File: src/rtl/s2mm_writer.sv
// s2mm_writer: stream-to-memory writer.
// Accepts a (base address, word count) command, consumes a valid/ready word
// stream and issues one registered write per word at incrementing addresses.
// Completion is signalled by a one-cycle done pulse; sticky flags record
// whether the stream packet ended early (err_short) or ran past the count
// (err_long).
//
// Handshakes: every channel (cmd, s, m) transfers on the cycle where
// valid && ready are both high at the rising clock edge. A producer holds
// valid and its payload stable until the transfer happens; ready may depend
// combinationally on the other side's ready (s_ready follows m_ready).
module s2mm_writer #(
    parameter int WORD_WIDTH = 8,
    parameter int ADDR_WIDTH = 16,
    parameter int LEN_WIDTH  = 16
) (
    input  logic                  clk,
    input  logic                  reset_n,
    input  logic                  cmd_valid,
    output logic                  cmd_ready,
    input  logic [ADDR_WIDTH-1:0] cmd_addr,
    input  logic [LEN_WIDTH-1:0]  cmd_len,
    input  logic                  s_valid,
    output logic                  s_ready,
    input  logic [WORD_WIDTH-1:0] s_data,
    input  logic                  s_last,
    output logic                  m_valid,
    input  logic                  m_ready,
    output logic [ADDR_WIDTH-1:0] m_addr,
    output logic [WORD_WIDTH-1:0] m_data,
    output logic                  busy,
    output logic                  done,
    output logic                  err_short,
    output logic                  err_long,
    output logic [LEN_WIDTH-1:0]  words_written,
    output logic [1:0]            state_dbg
);

    typedef enum logic [1:0] {
        ST_IDLE = 2'd0,
        ST_RUN  = 2'd1,
        ST_DONE = 2'd2
    } state_e;

    localparam logic [LEN_WIDTH-1:0]  LEN_ONE  = LEN_WIDTH'(1);
    localparam logic [ADDR_WIDTH-1:0] ADDR_ONE = ADDR_WIDTH'(1);

    state_e                  state_q, state_d;
    logic [ADDR_WIDTH-1:0]   next_addr_q, next_addr_d;
    logic [LEN_WIDTH-1:0]    remaining_q, remaining_d;
    logic                    m_valid_q, m_valid_d;
    logic [ADDR_WIDTH-1:0]   m_addr_q, m_addr_d;
    logic [WORD_WIDTH-1:0]   m_data_q, m_data_d;
    logic                    err_short_q, err_short_d;
    logic                    err_long_q, err_long_d;
    logic [LEN_WIDTH-1:0]    words_written_q, words_written_d;
    logic                    m_accept;
    logic                    s_beat;

    // Next-state, handshake and datapath update logic for the command FSM.
    always_comb begin
        state_d         = state_q;
        next_addr_d     = next_addr_q;
        remaining_d     = remaining_q;
        m_valid_d       = m_valid_q;
        m_addr_d        = m_addr_q;
        m_data_d        = m_data_q;
        err_short_d     = err_short_q;
        err_long_d      = err_long_q;
        words_written_d = words_written_q;
        cmd_ready       = 1'b0;
        s_ready         = 1'b0;
        busy            = 1'b0;
        done            = 1'b0;
        s_beat          = 1'b0;
        m_accept        = m_valid_q && m_ready;

        // Memory acceptances are counted whatever the state; m_valid is only
        // ever high in RUN, so this never races the clear on a new command.
        if (m_accept) begin
            words_written_d = words_written_q + LEN_ONE;
        end

        case (state_q)
            ST_IDLE: begin
                cmd_ready = 1'b1;
                if (cmd_valid) begin
                    next_addr_d     = cmd_addr;
                    remaining_d     = cmd_len;
                    err_short_d     = 1'b0;
                    err_long_d      = 1'b0;
                    words_written_d = '0;
                    state_d         = (cmd_len == '0) ? ST_DONE : ST_RUN;
                end
            end

            ST_RUN: begin
                busy = 1'b1;
                // A new word can only be taken when the output register is
                // empty or being emptied this cycle.
                s_ready = (remaining_q != '0) && (!m_valid_q || m_ready);
                s_beat  = s_valid && s_ready;

                if (m_accept) begin
                    m_valid_d = 1'b0;
                end

                if (s_beat) begin
                    m_valid_d   = 1'b1;
                    m_addr_d    = next_addr_q;
                    m_data_d    = s_data;
                    next_addr_d = next_addr_q + ADDR_ONE;
                    if (s_last && (remaining_q > LEN_ONE)) begin
                        err_short_d = 1'b1;
                        remaining_d = '0;
                    end else begin
                        remaining_d = remaining_q - LEN_ONE;
                    end
                    if ((remaining_q == LEN_ONE) && !s_last) begin
                        err_long_d = 1'b1;
                    end
                end

                // With nothing left to consume, finish once the output
                // register has drained (s_ready is 0 here, so no new beat).
                if ((remaining_q == '0) && (!m_valid_q || m_accept)) begin
                    state_d = ST_DONE;
                end
            end

            ST_DONE: begin
                busy    = 1'b1;
                done    = 1'b1;
                state_d = ST_IDLE;
            end

            default: begin
                state_d = ST_IDLE;
            end
        endcase
    end

    // State and datapath registers; reset drops any in-flight write.
    always_ff @(posedge clk or negedge reset_n) begin
        if (!reset_n) begin
            state_q         <= ST_IDLE;
            next_addr_q     <= '0;
            remaining_q     <= '0;
            m_valid_q       <= 1'b0;
            m_addr_q        <= '0;
            m_data_q        <= '0;
            err_short_q     <= 1'b0;
            err_long_q      <= 1'b0;
            words_written_q <= '0;
        end else begin
            state_q         <= state_d;
            next_addr_q     <= next_addr_d;
            remaining_q     <= remaining_d;
            m_valid_q       <= m_valid_d;
            m_addr_q        <= m_addr_d;
            m_data_q        <= m_data_d;
            err_short_q     <= err_short_d;
            err_long_q      <= err_long_d;
            words_written_q <= words_written_d;
        end
    end

    assign m_valid       = m_valid_q;
    assign m_addr        = m_addr_q;
    assign m_data        = m_data_q;
    assign err_short     = err_short_q;
    assign err_long      = err_long_q;
    assign words_written = words_written_q;
    assign state_dbg     = state_q;

endmodule

File: config.mk
export PLATFORM = ihp-sg13g2
export DESIGN_NAME = s2mm_writer
export DESIGN_NICKNAME = d
export VERILOG_FILES = /design/src/rtl/s2mm_writer.sv
export SDC_FILE = /design/constraint.sdc
export NUM_CORES = 1
export LEC_CHECK = 0
export BUFFER_PORTS_ARGS = -buffer_cell sg13g2_buf_4
export CAP_MARGIN = 20
export CELL_PAD_IN_SITES_DETAIL_PLACEMENT = 0
export CELL_PAD_IN_SITES_GLOBAL_PLACEMENT = 1
export CORE_MARGIN = 20
export CORE_UTILIZATION = 44
export CTS_CLUSTER_DIAMETER = 80
export DETAILED_ROUTE_END_ITERATION = 12
export HOLD_SLACK_MARGIN = 0.06
export PLACE_DENSITY = 0.86
export RECOVER_POWER = 100
export SLEW_MARGIN = 5
export SYNTH_ARGS = -nofsm -noshare
export SYNTH_HDL_FRONTEND = slang
export SYNTH_SLANG_ARGS = --single-unit
File: constraint.sdc
create_clock -name clk -period 1.6 [get_ports clk]
set_input_delay 0 -clock clk [delete_from_list [all_inputs] [get_ports clk]]
set_output_delay 0 -clock clk [all_outputs]
set_load 0.1 [all_outputs]
Word level (Yosys, flattened, before mapping)
Cells that the tools add are included.
{"block": "classes", "n_addsub": 3, "n_lt_le_gt_ge": 1, "n_eq_ne": 8, "muxes": 27, "n_reduce_logical": 23}
{"cell": "two-way mux 16 bit", "count": 8}
{"cell": "case mux 16 bit (2 select lines)", "count": 2}
{"cell": "adder 16 x 1 -> 16 bit, second input constant", "count": 2}
{"cell": "logical NOT 16 bit", "count": 2}
{"cell": "== test 16 x 1 -> 1 bit, second input constant", "count": 1}
{"cell": "> comparator 16 x 1 -> 1 bit, second input constant", "count": 1}
{"cell": "nonzero test 16 bit", "count": 1}
{"cell": "subtractor 16 x 1 -> 16 bit, second input constant", "count": 1}
{"cell": "two-way mux 1 bit", "count": 11}
{"cell": "inequality test 2 bit, second input constant", "count": 5}
{"cell": "AND reduction 4 bit", "count": 2}
{"cell": "logical AND 1 bit", "count": 6}
{"cell": "two-way mux 2 bit", "count": 3}
{"cell": "AND reduction 2 bit", "count": 3}
{"cell": "case mux 1 bit (2 select lines)", "count": 2}
{"cell": "case mux 2 bit (2 select lines)", "count": 1}
{"cell": "nonzero test 2 bit", "count": 2}
{"cell": "AND reduction 3 bit", "count": 1}
{"cell": "== test 2 x 1 -> 1 bit, second input constant", "count": 1}
{"cell": "== test 2 bit, second input constant", "count": 1}
{"cell": "logical NOT 1 bit", "count": 2}
{"cell": "logical NOT 2 bit", "count": 1}
{"cell": "logical OR 1 bit", "count": 2}
{"cell": "OR reduction 2 bit", "count": 1}
{"block": "totals", "regBits": 77, "in_bits": 46, "out_inout_bits": 49}

Depth between registers and ports, before layout
Gate-level depths: netlist of run 1.
{"block": "depth", "depth_word": 6, "depth_mapped": 8, "depth_no_buf": 6}

Least setup slack after synthesis of run 1
OpenSTA, ideal clock, no wires.
{"block": "synth_path", "path_kind": "register -> register", "start": "register state_q[1] (netlist: state_dbg[1])", "end": "register next_addr_q[12]", "setup_time_ns": 0.128, "arrival_time_ns": 1.937, "path_slack_ns": -0.465, "path_stages_with_launch": 8, "path_cell_list": "dfrbpq_1 -> nor2_1 -> and2_1 -> nor4_2 -> nor2_1 -> buf_4 -> o21ai_1 -> a22oi_1"}
{"block": "synth_via", "elab_chain_cells": 3}
{"item": "start: declaration", "line": "48", "rtl": "state_e state_q, state_d;"}
{"item": "start signal: assignment", "line": "156", "rtl": "state_q <= state_d;"}
{"item": "== test 2 x 1 -> 1 bit or logical NOT 2 bit (tied branches)", "line": "84", "rtl": "case (state_q)"}
{"item": "inequality test 2 bit (no line) or nonzero test 2 bit (tied branches)"}
{"item": "AND reduction 3 bit (no line)"}
{"item": "end signal: assignment", "line": "157", "rtl": "next_addr_q <= next_addr_d;"}
{"item": "end: declaration", "line": "49", "rtl": "logic [ADDR_WIDTH-1:0] next_addr_q, next_addr_d;"}
Several ways; a longest one is shown, not always the timed one.
A chain may end at the register's enable or synchronous reset.

Worst setup path in the final report of run 1
{"block": "layout_path", "start": "register remaining_q[1]", "end": "register m_addr_q[7] (netlist: m_addr[7])"}
{"block": "layout_via", "elab_chain_cells": 4}
{"item": "start: declaration", "line": "50", "rtl": "logic [LEN_WIDTH-1:0] remaining_q, remaining_d;"}
{"item": "start signal: assignment", "line": "158", "rtl": "remaining_q <= remaining_d;"}
{"item": "nonzero test 16 bit", "line": "101", "rtl": "s_ready = (remaining_q != '0) && (!m_valid_q || m_ready);"}
{"item": "logical AND 1 bit", "line": "101"}
{"item": "logical AND 1 bit", "line": "102", "rtl": "s_beat = s_valid && s_ready;"}
{"item": "AND reduction 2 bit (no line)"}
{"item": "end signal: assignment", "line": "160", "rtl": "m_addr_q <= m_addr_d;"}
{"item": "end: declaration", "line": "52", "rtl": "logic [ADDR_WIDTH-1:0] m_addr_q, m_addr_d;"}
No other way between the ends.

==> results of run 1 <==
area by class of cell:
type	count	area, µm²
fillers	815	6280
multi-input cells	301	3130
repair buffers	193	2190
clock inverters	3	16.3
inverters	11	59.9
clock buffers	29	479
flip-flops and latches	77	3770
worst max-delay path, delay by kind of cell (launching register included):
family,cells,cell delay [ns]
flops,1,0.23
simple gates,4,0.59
buf+inv,3,0.39
mux,1,0.15
layout by cell type (no fill, tap or decap), types with 3 or more instances in the layout:
| cell | n |
|---|---|
| nand2b_1 | 5 |
| or2_1 | 6 |
| and4_1 | 7 |
| xor2_1 | 11 |
| nor4_1 | 6 |
| nand2_1 | 25 |
| a21oi_1 | 24 |
| buf_8 | 17 |
| nor3_1 | 8 |
| nand4_1 | 10 |
| xnor2_1 | 5 |
| nor3_2 | 3 |
| and2_1 | 11 |
| nand3_1 | 18 |
| dlygate4sd3_1 | 47 |
| nor2_1 | 44 |
| inv_1 | 14 |
| a21o_1 | 11 |
| a22oi_1 | 19 |
| nor2b_1 | 3 |
| mux2_1 | 24 |
| buf_1 | 108 |
| dfrbpq_1 | 76 |
| o21ai_1 | 52 |
| buf_4 | 48 |
| and3_1 | 3 |
flip-flops by register name, summed over array words and instances (netlist names):
register,cells
err_long,1
err_short,1
m_addr,16
m_data,8
m_valid,1
next_addr_q,16
remaining_q,16
state_dbg,2
words_written,16
per-layer routing:
metal	up-vias	wire length (µm)
Metal5	-	0
Metal4	0	412
Metal3	74	6950
Metal2	1705	8890
Metal1	1916	-
worst min-delay path by stage:
stage          startpoint   endpoint  slack [ns]
6_report        s_data[6]  m_data[6]        0.23
5_1_grt         s_data[7]  m_data[7]        0.20
3_5_place_dp    s_data[6]  m_data[6]        0.20
4_1_cts         s_data[6]  m_data[6]        0.22
3_3_place_gp    s_data[6]  m_data[6]        0.19
2_1_floorplan     reset_n   err_long         0.1
metrics by stage:
stage          setup slack [ns]  hold slack [ns]  std cells  cell area [µm²]  util, %
6_report                  0.127            0.232        614             9650     60.6
5_1_grt                  0.0134            0.201        614             9650     60.6
4_1_cts                  0.0450            0.215        613            10000     62.8
3_5_place_dp             0.0709            0.195        534             8740     54.9
3_3_place_gp              0.156            0.194        534             8740     54.9
2_1_floorplan            0.0367           0.0970        412             7250        -
cell families after synthesis:
logic type                share of synthesized area, %
xor gates and xnor gates                          3.21
buffers and inverters                             4.71
AOI/OAI and AO/OA                                 14.5
and+or+nand+nor                                   19.4
muxes                                             6.02
DFF                                               52.1
synth_stat cells (all sizes together):
cell type	count	share of area [%]
and4	7	1.4
nand2	25	2.5
nor3	11	1.7
a221oi	1	0.20
o21ai	52	6.5
or4	1	0.20
nand2b	5	0.63
buf	23	3.9
dfrbpq	77	52
xor2	11	2.2
xnor2	5	1.0
nor4	8	1.5
mux2	24	6.0
nor2b	4	0.50
nand3b	1	0.18
inv	11	0.83
a21o	11	1.9
nand3	18	2.3
a21oi	24	3.0
a22oi	19	2.8
nand4	10	1.5
and3	3	0.53
or2	6	0.75
and2	11	1.4
nor2	44	4.4
power groups by stage:
| stage | registers, µW | clock network (µW) | logic, µW |
|---|---|---|---|
| 6_report | 3970 | 1390 | 3340 |
| 4_1_cts | 4000 | 1420 | 3610 |
| 3_5_place_dp | 4020 | 0 | 3520 |
| 3_3_place_gp | 4010 | 0 | 3480 |
| 5_1_grt | 4040 | 1500 | 3570 |
| 2_1_floorplan | 5160 | 0 | 1390 |
timing repair:
item | in CTS | in global routing
hold endpoints to repair | 49 | 0
setup buffers | 0 | 1
setup endpoints to repair | 0 | 17
hold buffers | 47 | 0
==> out/metrics.csv, run 1 <==
metric,value,unit
internal power,5380,µW
Core ar.,15900,µm²
Hold Path Cell Cnt,3,
# nets final,647,
drt drc,0,
Most Crowded Layer GR,Metal2,
worst r2r src,remaining_q[1],
P_leak,0.464,µW
total CTS buffers,17,
Metal3 Track Usage GR,11.8,%
Crit-path slowest cell,dfrbpq_1,
critical path's largest stage delay,0.23,ns
Die ar.,28300,µm²
Longest Clk Path Bufs,2,
"Clk Latency, worst-skew pair",0.34,ns
via total after detailed routing,3695,
Synth warnings,1,
post-CTS sizing,0,
maximum VDD drop,8.42,mV
max-fanout violation count,1,
Setup CP Type,flop to flop,
final worst-path cycle share,92.1,%
switching share of power,38.2,%
Routed WL,16300,µm
Power Dens Cells,903,nW/µm²
GR Layer Usage Metal4,0,%
Die X,168,µm
routed length per instance,26.5,µm
clock power share,15.9,%
"Cell Chain, Critical Path","nor4_2, nand3_1, buf_1, nor2_1, nor3_1, buf_4, buf_2, mux2_1",
CTS tree,built,
Crit path required time,1.83,ns
grt ovf,0,
DP HPWL,12200,µm
total number of H-tree levels,4,
antenna violations before repair,0,
share of cells above drive strength 1,12.1,%
crit path to,m_addr[7],
failing checks,max-fanout violations,
status,finished with violations,
number of global-route vias before repair,3833,
GR Layer Usage Metal2,21.1,%
# IOs,95,
crit path launch,remaining_q[1],
global-route wire length before repair,25700,µm
Tightest Hold Check Type,input port to flop,
drt pass-1 iters,4,
Tapcells,0,
Clock Skew,0.00873,ns
initial core utilization,45.4,%
final hold vios,0,
final worst path period need,1.47,ns
final setup fails,0,
worst endpoint data arrival time,1.70,ns
num rows,33,
Startpoint Class,flop,
Slew headroom,82.2,%
Comb pwr share,38.4,%
Sw Pwr,3320,µW
gpl congestion,0.535,
Post-Synthesis Cell Area,7240,µm²
clock-pin slew on the worst setup and hold paths,0.04,ns
Root Buffer,buf_4,
diode count,0,
crit path max fanout,8,
pin slew with the least headroom to its limit,0.446,ns
Syn Area/Cell,17.6,µm²
MaxCap Viol Count,0,
total power,8710,µW
ANT nets after route,0,
GR Util All Layers,7.94,%
FF-to-FF End,m_addr[7],
Clock Sinks,77,
Max Freq,0.679,GHz
largest net degree at the start of global routing,17,
vias per inst,6.02,
drt first-iter violations,220,
r2r setup slk,0.13,ns
register area share after synthesis,52.1,%
crit path capture type,flop,
RSZ-0062 raised after global routing,false,
Chip Height,168,µm
Seq pwr share,45.6,%
cells on worst reg2reg path,8,
max-slew violations,0,
synthesized flop and latch total,77,
Mapped Cells,412,
Port Buffers,94,
syn_nets,458,
setup_tns,0,ns
Netlist cell types,30,
synth-to-layout area growth,33.3,%
(Power assumes the default switching activity.)
==> run 2: changes to the inputs <==
--- a/config.mk
+++ b/config.mk
@@ -9,6 +9,7 @@
 export CAP_MARGIN = 20
 export CELL_PAD_IN_SITES_DETAIL_PLACEMENT = 0
 export CELL_PAD_IN_SITES_GLOBAL_PLACEMENT = 1
+export CORE_ASPECT_RATIO = 0.5
 export CORE_MARGIN = 20
 export CORE_UTILIZATION = 44
 export CTS_CLUSTER_DIAMETER = 80
==> constraint.sdc (replaced) <==
create_clock -name clk -period 1.4 [get_ports clk]
set_input_delay 0 -clock clk [delete_from_list [all_inputs] [get_ports clk]]
set_output_delay 0 -clock clk [all_outputs]
set_load 0.1 [all_outputs]
==> run 2 against run 1 <==
Net effect: the flow still finishes with violations (max-fanout violations); global-route usage decreased by 0.22 points; cell count is 4.4% higher; routed wire length grew 3.6%; total power grew 29%; worst hold slack better by 0.048 ns.
==> out/metrics.csv, run 2 (same netlist as run 1, synthesis figures left out) <==
metric,value,unit,change
Seq pwr share,40.0,%,-5.6 points
"Buf+Inv Stages, Crit Path",2,,-1
vias per inst,5.86,,-2.6%
clock power share,23.0,%,+7.1 points
switching share of power,36.1,%,-2.1 points
maximum VDD drop,17.2,mV,+100%
final hold vios,0,,unchanged
final setup fails,0,,unchanged
MaxCap Viol Count,0,,unchanged
Die X,221,µm,+32%
via total after detailed routing,3756,,+1.7%
Crit-path slowest cell,dfrbpq_1,,
worst endpoint data arrival time,1.54,ns,-0.16 ns
failing checks,max-fanout violations,,
Routed WL,16800,µm,+3.6%
critical path's largest stage delay,0.21,ns,-0.02 ns
Clock Skew,0.0149,ns,+0.00616 ns
Power Dens Cells,1090,nW/µm²,+21%
GR Util All Layers,7.72,%,-0.22 points
post-route insts no fill,641,,+4.4%
final worst-path cycle share,97.6,%,+5.5 points
Tapcells,0,,unchanged
gpl congestion,0.511,,-4.4%
total power,11300,µW,+29%
Port Buffers,94,,unchanged
max-slew violations,0,,unchanged
Metal2 WL,9470,µm,+6.5%
"Cell Chain, Critical Path","nor4_2, nand3_1, buf_2, nor4_2, or2_1, buf_4, a21oi_1, a21o_1",,
num rows,23,,-30%
drt drc,0,,unchanged
total number of H-tree levels,4,,unchanged
CTS tree,built,,
share of cells above drive strength 1,16.7,%,+4.6 points
"commonest non-fill, non-tap cell in the layout",buf_1,,
# IOs,95,,unchanged
max-fanout violation count,1,,unchanged
Comb pwr share,37.0,%,-1.4 points
Metal3 WL,7110,µm,+2.4%
Tightest Hold Check Type,input port to flop,,
Metal4 wire length,261,µm,-37%
pin slew with the least headroom to its limit,0.442,ns,-0.00406 ns
"Clk Latency, worst-skew pair",0.30,ns,-0.04 ns
Chip Height,131,µm,-22%
pre-CTS setup slack,-0.0361,ns,-0.107 ns
Setup WS post-layout,0.0337,ns,-0.0935 ns
global-route wire length before repair,25800,µm,+0.65%
diode count,0,,unchanged
P_leak,0.426,µW,-8.2%
Top delay family on crit path,simple AND/OR/NAND/NOR gates,,
Core ar.,15700,µm²,-1.2%
DP HPWL,12400,µm,+2.0%
Root Buffer,buf_8,,
WHS,0.281,ns,+0.0484 ns
RSZ-0062 raised after global routing,true,,
most frequent CP cell,nor4_2,,
Crit path required time,1.57,ns,-0.26 ns
drt first-iter violations,218,,-0.91%
drt pass-1 iters,4,,unchanged
Slew headroom,82.4,%,+0.16 points
# fillers,768,,-5.8%
Longest Clk Path Bufs,2,,unchanged
synth-to-layout area growth,42.6,%,
routed length per instance,26.3,µm,-0.74%
dpl cells,558,,+4.5%
crit path max fanout,8,,unchanged
initial core utilization,46.0,%,+0.56 points
Clock Sinks,77,,unchanged
clock-pin slew on the worst setup and hold paths,0.03,ns,about the same
antenna violations before repair,0,,unchanged
largest net degree at the start of global routing,17,,unchanged
Post-Route Utilization,65.6,%,+5.1 points
crit path capture type,flop,,
final worst path period need,1.37,ns,-0.106 ns
number of global-route vias before repair,3880,,+1.2%
Startpoint Class,flop,,
ANT nets after route,0,,unchanged
most frequent cells in the layout,"125 x buf_1, 69 x dfrbpq_1, 52 x o21ai_1",,
Sw Pwr,4060,µW,+22%
Die ar.,28900,µm²,+2.2%
status,finished with violations,,
internal power,7200,µW,+34%
# nets final,674,,+4.2%
Max Freq,0.732,GHz,+7.8%
total CTS buffers,17,,unchanged
Setup CP Type,flop to flop,,
grt ovf,0,,unchanged
==> run 2: cell count changes in the layout (fill, tap and decap cells not counted), sizes merged <==
| cell | previous run | this run |
|---|---|---|
| buf | 175 | 204 |
| dlygate4sd3 | 47 | 45 |
==> run 2: through the flow <==
step	area [µm²]	setup TNS [ns]
floorplan	7350	-2.00
global placement	9000	0
detailed placement	9000	-0.504
CTS	10600	0
global route	10300	-0.383
finish	10300	0
==> run 2: power by group through the flow <==
stage,Combinational (µW),Sequential [µW],Clock [µW]
after detailed placement,4300,4550,0
after global placement,4270,4530,0
after global routing,4440,4590,2700
final,4170,4500,2580
after floorplan,1670,5930,0
after CTS,4410,4530,2620
==> run 2: worst register-to-register path: cells and delay by family, from the launching register on <==
| kind | cells | stage delay, ns |
|---|---|---|
| simple gates | 4 | 0.63 |
| buf+inv | 2 | 0.26 |
| flops | 1 | 0.21 |
| compound gates | 2 | 0.15 |
==> run 2: final cells by class <==
type / instances / area [µm²] / share of cell area [%]
sequential: 77 / 3790 / 36.7
multi-input combinational: 301 / 3200 / 31.0
timing repair buffer: 220 / 2420 / 23.5
clock buffer: 29 / 836 / 8.10
inverter: 11 / 59.9 / 0.580
clock inverter: 3 / 16.3 / 0.158
==> run 2: path summary, 6_finish.rpt <==
| check | startpoint | endpoint | slack [ns] | depth (start not counted) |
|---|---|---|---|---|
| min reg2reg | next_addr_q[13] | next_addr_q[13] | 0.29 | 2 |
| max | remaining_q[5] | remaining_q[5] | 0.03 | 8 |
| max in group asynchronous | reset_n | remaining_q[9] | 0.41 | 4 |
| max reg2reg | remaining_q[5] | remaining_q[5] | 0.03 | 8 |
| min in group asynchronous | reset_n | m_addr[15] | 0.40 | 2 |
| min | s_data[6] | m_data[6] | 0.28 | 3 |
==> run 2: repair_timing <==
action	in CTS	in global routing
endpoints found under the setup margin	23	26
hold endpoints to repair	53	0
hold buffers	45	0
pin swaps	1	3
resized for setup	3	9
setup buffers	1	5
==> run 2: per-layer routing <==
layer / share of wire [%] / up-vias / GRT usage, %
Metal5: 0 / - / 0
Metal4: 1.5 / 0 / 0
Metal3: 42 / 63 / 12.1
Metal2: 56 / 1716 / 19.5
Metal1: - / 1977 / -
==> run 3: changes to the inputs <==
--- a/config.mk
+++ b/config.mk
@@ -9,12 +9,13 @@
 export CAP_MARGIN = 20
 export CELL_PAD_IN_SITES_DETAIL_PLACEMENT = 0
 export CELL_PAD_IN_SITES_GLOBAL_PLACEMENT = 1
-export CORE_ASPECT_RATIO = 0.5
+export CORE_ASPECT_RATIO = 0.9
 export CORE_MARGIN = 20
 export CORE_UTILIZATION = 44
 export CTS_CLUSTER_DIAMETER = 80
 export DETAILED_ROUTE_END_ITERATION = 12
 export HOLD_SLACK_MARGIN = 0.06
+export MAX_ROUTING_LAYER = Metal4
 export PLACE_DENSITY = 0.86
 export RECOVER_POWER = 100
 export SLEW_MARGIN = 5
==> run 3 against run 2 <==
Net effect: the run ends with max-fanout violations, negative setup slack unresolved; cell count increased by 1.2%; register-to-register slack worse by 0.06 ns; non-clock buffer count up 11; die area fell by 2.1%; clock skew fell by 0.0096 ns; clock power is 40% lower; first-iteration DRC count is 0.92% lower; combinational power rose by 2%; fmax fell by 4.0%; sequential cell count is the same.
==> out/metrics.csv, run 3 (same netlist as run 1, synthesis figures left out) <==
metric,value,unit,change
status,finished with violations,,
Root Buffer,buf_4,,
max-fanout violation count,1,,unchanged
Die ar.,28300,µm²,-2.1%
max-slew violations,0,,unchanged
worst endpoint data arrival time,1.62,ns,+0.08 ns
Setup CP Type,flop to flop,,
RSZ-0062 raised after global routing,true,,
Core ar.,15800,µm²,+0.46%
Tapcells,0,,unchanged
drt first-iter violations,216,,-0.92%
Crit path required time,1.60,ns,+0.03 ns
final hold vios,0,,unchanged
cells on worst reg2reg path,8,,unchanged
WHS,0.244,ns,-0.0371 ns
ANT nets after route,0,,unchanged
Setup WS post-layout,-0.0238,ns,-0.0575 ns
Startpoint Class,flop,,
# nets final,685,,+1.6%
failing checks,"max-fanout violations, negative setup slack",,
num rows,31,,+35%
Slew headroom,82.1,%,-0.23 points
via total after detailed routing,3890,,+3.6%
largest net degree at the start of global routing,17,,unchanged
Longest Clk Path Bufs,2,,unchanged
maximum VDD drop,11.2,mV,-35%
hold path endpoint,m_data[2],,
drt drc,0,,unchanged
crit path launch,remaining_q[7],,
share of cells above drive strength 1,16.5,%,-0.21 points
r2r setup slk,-0.02,ns,-0.06 ns
Chip Height,162,µm,+24%
worst r2r src,remaining_q[7],,
GR Util All Layers,11.1,%,+3.4 points
most frequent cells in the layout,"135 x buf_1, 67 x dfrbpq_1, 52 x o21ai_1",,
crit path capture type,flop,,
# fillers,794,,+3.4%
number of global-route vias before repair,3930,,+1.3%
Max Freq,0.702,GHz,-4.0%
P_leak,0.438,µW,+2.8%
total power,10300,µW,-8.5%
drt pass-1 iters,6,,+2
total CTS buffers,17,,unchanged
final worst-path cycle share,102,%,+4.1 points
total number of H-tree levels,4,,unchanged
DP HPWL,12600,µm,+1.6%
diode count,0,,unchanged
Clock Sinks,77,,unchanged
"Clk Latency, worst-skew pair",0.33,ns,+0.03 ns
FF-to-FF End,remaining_q[0],,
CTS tree,built,,
# IOs,95,,unchanged
Power Dens Cells,1030,nW/µm²,-6.0%
Tightest Hold Check Type,input port to flop,,
crit path max fanout,6,,-2
final setup fails,4,,+4
antenna violations before repair,0,,unchanged
global-route wire length before repair,26000,µm,+0.47%
min-delay src,s_data[2],,
MaxCap Viol Count,0,,unchanged
grt ovf,0,,unchanged
gpl congestion,0.667,,+30%
vias per inst,5.99,,+2.3%
clock-pin slew on the worst setup and hold paths,0.04,ns,about the same
Hold Path Cell Cnt,3,,unchanged
"commonest non-fill, non-tap cell in the layout",buf_1,,
Port Buffers,94,,unchanged
initial core utilization,45.8,%,-0.21 points
pin slew with the least headroom to its limit,0.448,ns,+0.00569 ns
routed length per instance,26.0,µm,-0.86%
synth-to-layout area growth,38.8,%,
final worst path period need,1.42,ns,+0.0575 ns
Clock Skew,0.00533,ns,-0.00957 ns
Die X,175,µm,-21%
Routed WL,16900,µm,+0.38%
[run 3: changes by cell type in the layout (fill, tap and decap cells not counted), moves of 2 or more]
| cell | delta |
|---|---|
| a21oi_1 | -2 |
| a21oi_2 | +2 |
| buf_1 | +10 |
| buf_16 | -16 |
| buf_4 | -3 |
| buf_8 | +18 |
| dfrbpq_1 | -2 |
| dfrbpq_2 | +2 |
[run 3: repair_timing]
action / 4_1_cts / 5_1_grt
resized for setup: 5 / 22
setup buffers: 0 / 3
endpoints found under the hold margin: 56 / 0
hold buffers: 45 / 0
pin swaps: 1 / 2
setup endpoints to repair: 39 / 40
[run 3: power breakdown]
part / switching (µW) / internal, µW
logic: 2950 / 1310
clock network: 610 / 939
registers: 370 / 4110
[run 3: routing by layer]
layer   vias up  share of wire, %  wire length [µm]  track usage, %
Metal1     2014                 -                 -               -
Metal5        -                 0                 0               -
Metal2     1758                53              8960            20.9
Metal3      118                43              7260            12.1
Metal4        0               4.0               679               0
[run 3: critical path, cell delays in order (launching register included)]
cell and delay (ns):
dfrbpq_1 0.19, nor3_2 0.16, nand3_1 0.14, buf_2 0.13, nor4_2 0.18, or2_2 0.24, buf_8 0.12, a221oi_1 0.04
a21oi_1 0.10
[run 3: cell type report]
cell class                 instances  area, µm²  share of cell area, %
clock buffer                      26        457                   4.55
clock inverter                     3       16.3                  0.163
inverter                          11       59.9                  0.596
multi-input combinational        301       3200                   31.8
sequential                        77       3790                   37.7
timing repair buffer             231       2520                   25.1
[run 3: how the worst max path moves through the flow]
stage	depth (start not counted)	to
6_report	8	remaining_q[0]
4_1_cts	8	remaining_q[13]
3_3_place_gp	6	m_data[0]
5_1_grt	6	s_ready
3_5_place_dp	6	m_data[4]
2_1_floorplan	8	remaining_q[10]
[run 3: through the flow]
| stage | cells | utilization [%] | setup WS [ns] | TNS, ns | cell area, µm² |
|---|---|---|---|---|---|
| CTS | 646 | 65.2 | 0.00419 | 0 | 10300 |
| global placement | 572 | 57.5 | -0.124 | -2.40 | 9080 |
| detailed placement | 572 | 57.5 | -0.140 | -2.62 | 9080 |
| floorplan | 412 | - | -0.100 | -2.00 | 7350 |
| finish | 649 | 63.5 | -0.0238 | -0.0384 | 10000 |
| global route | 649 | 63.5 | -0.127 | -2.21 | 10000 |
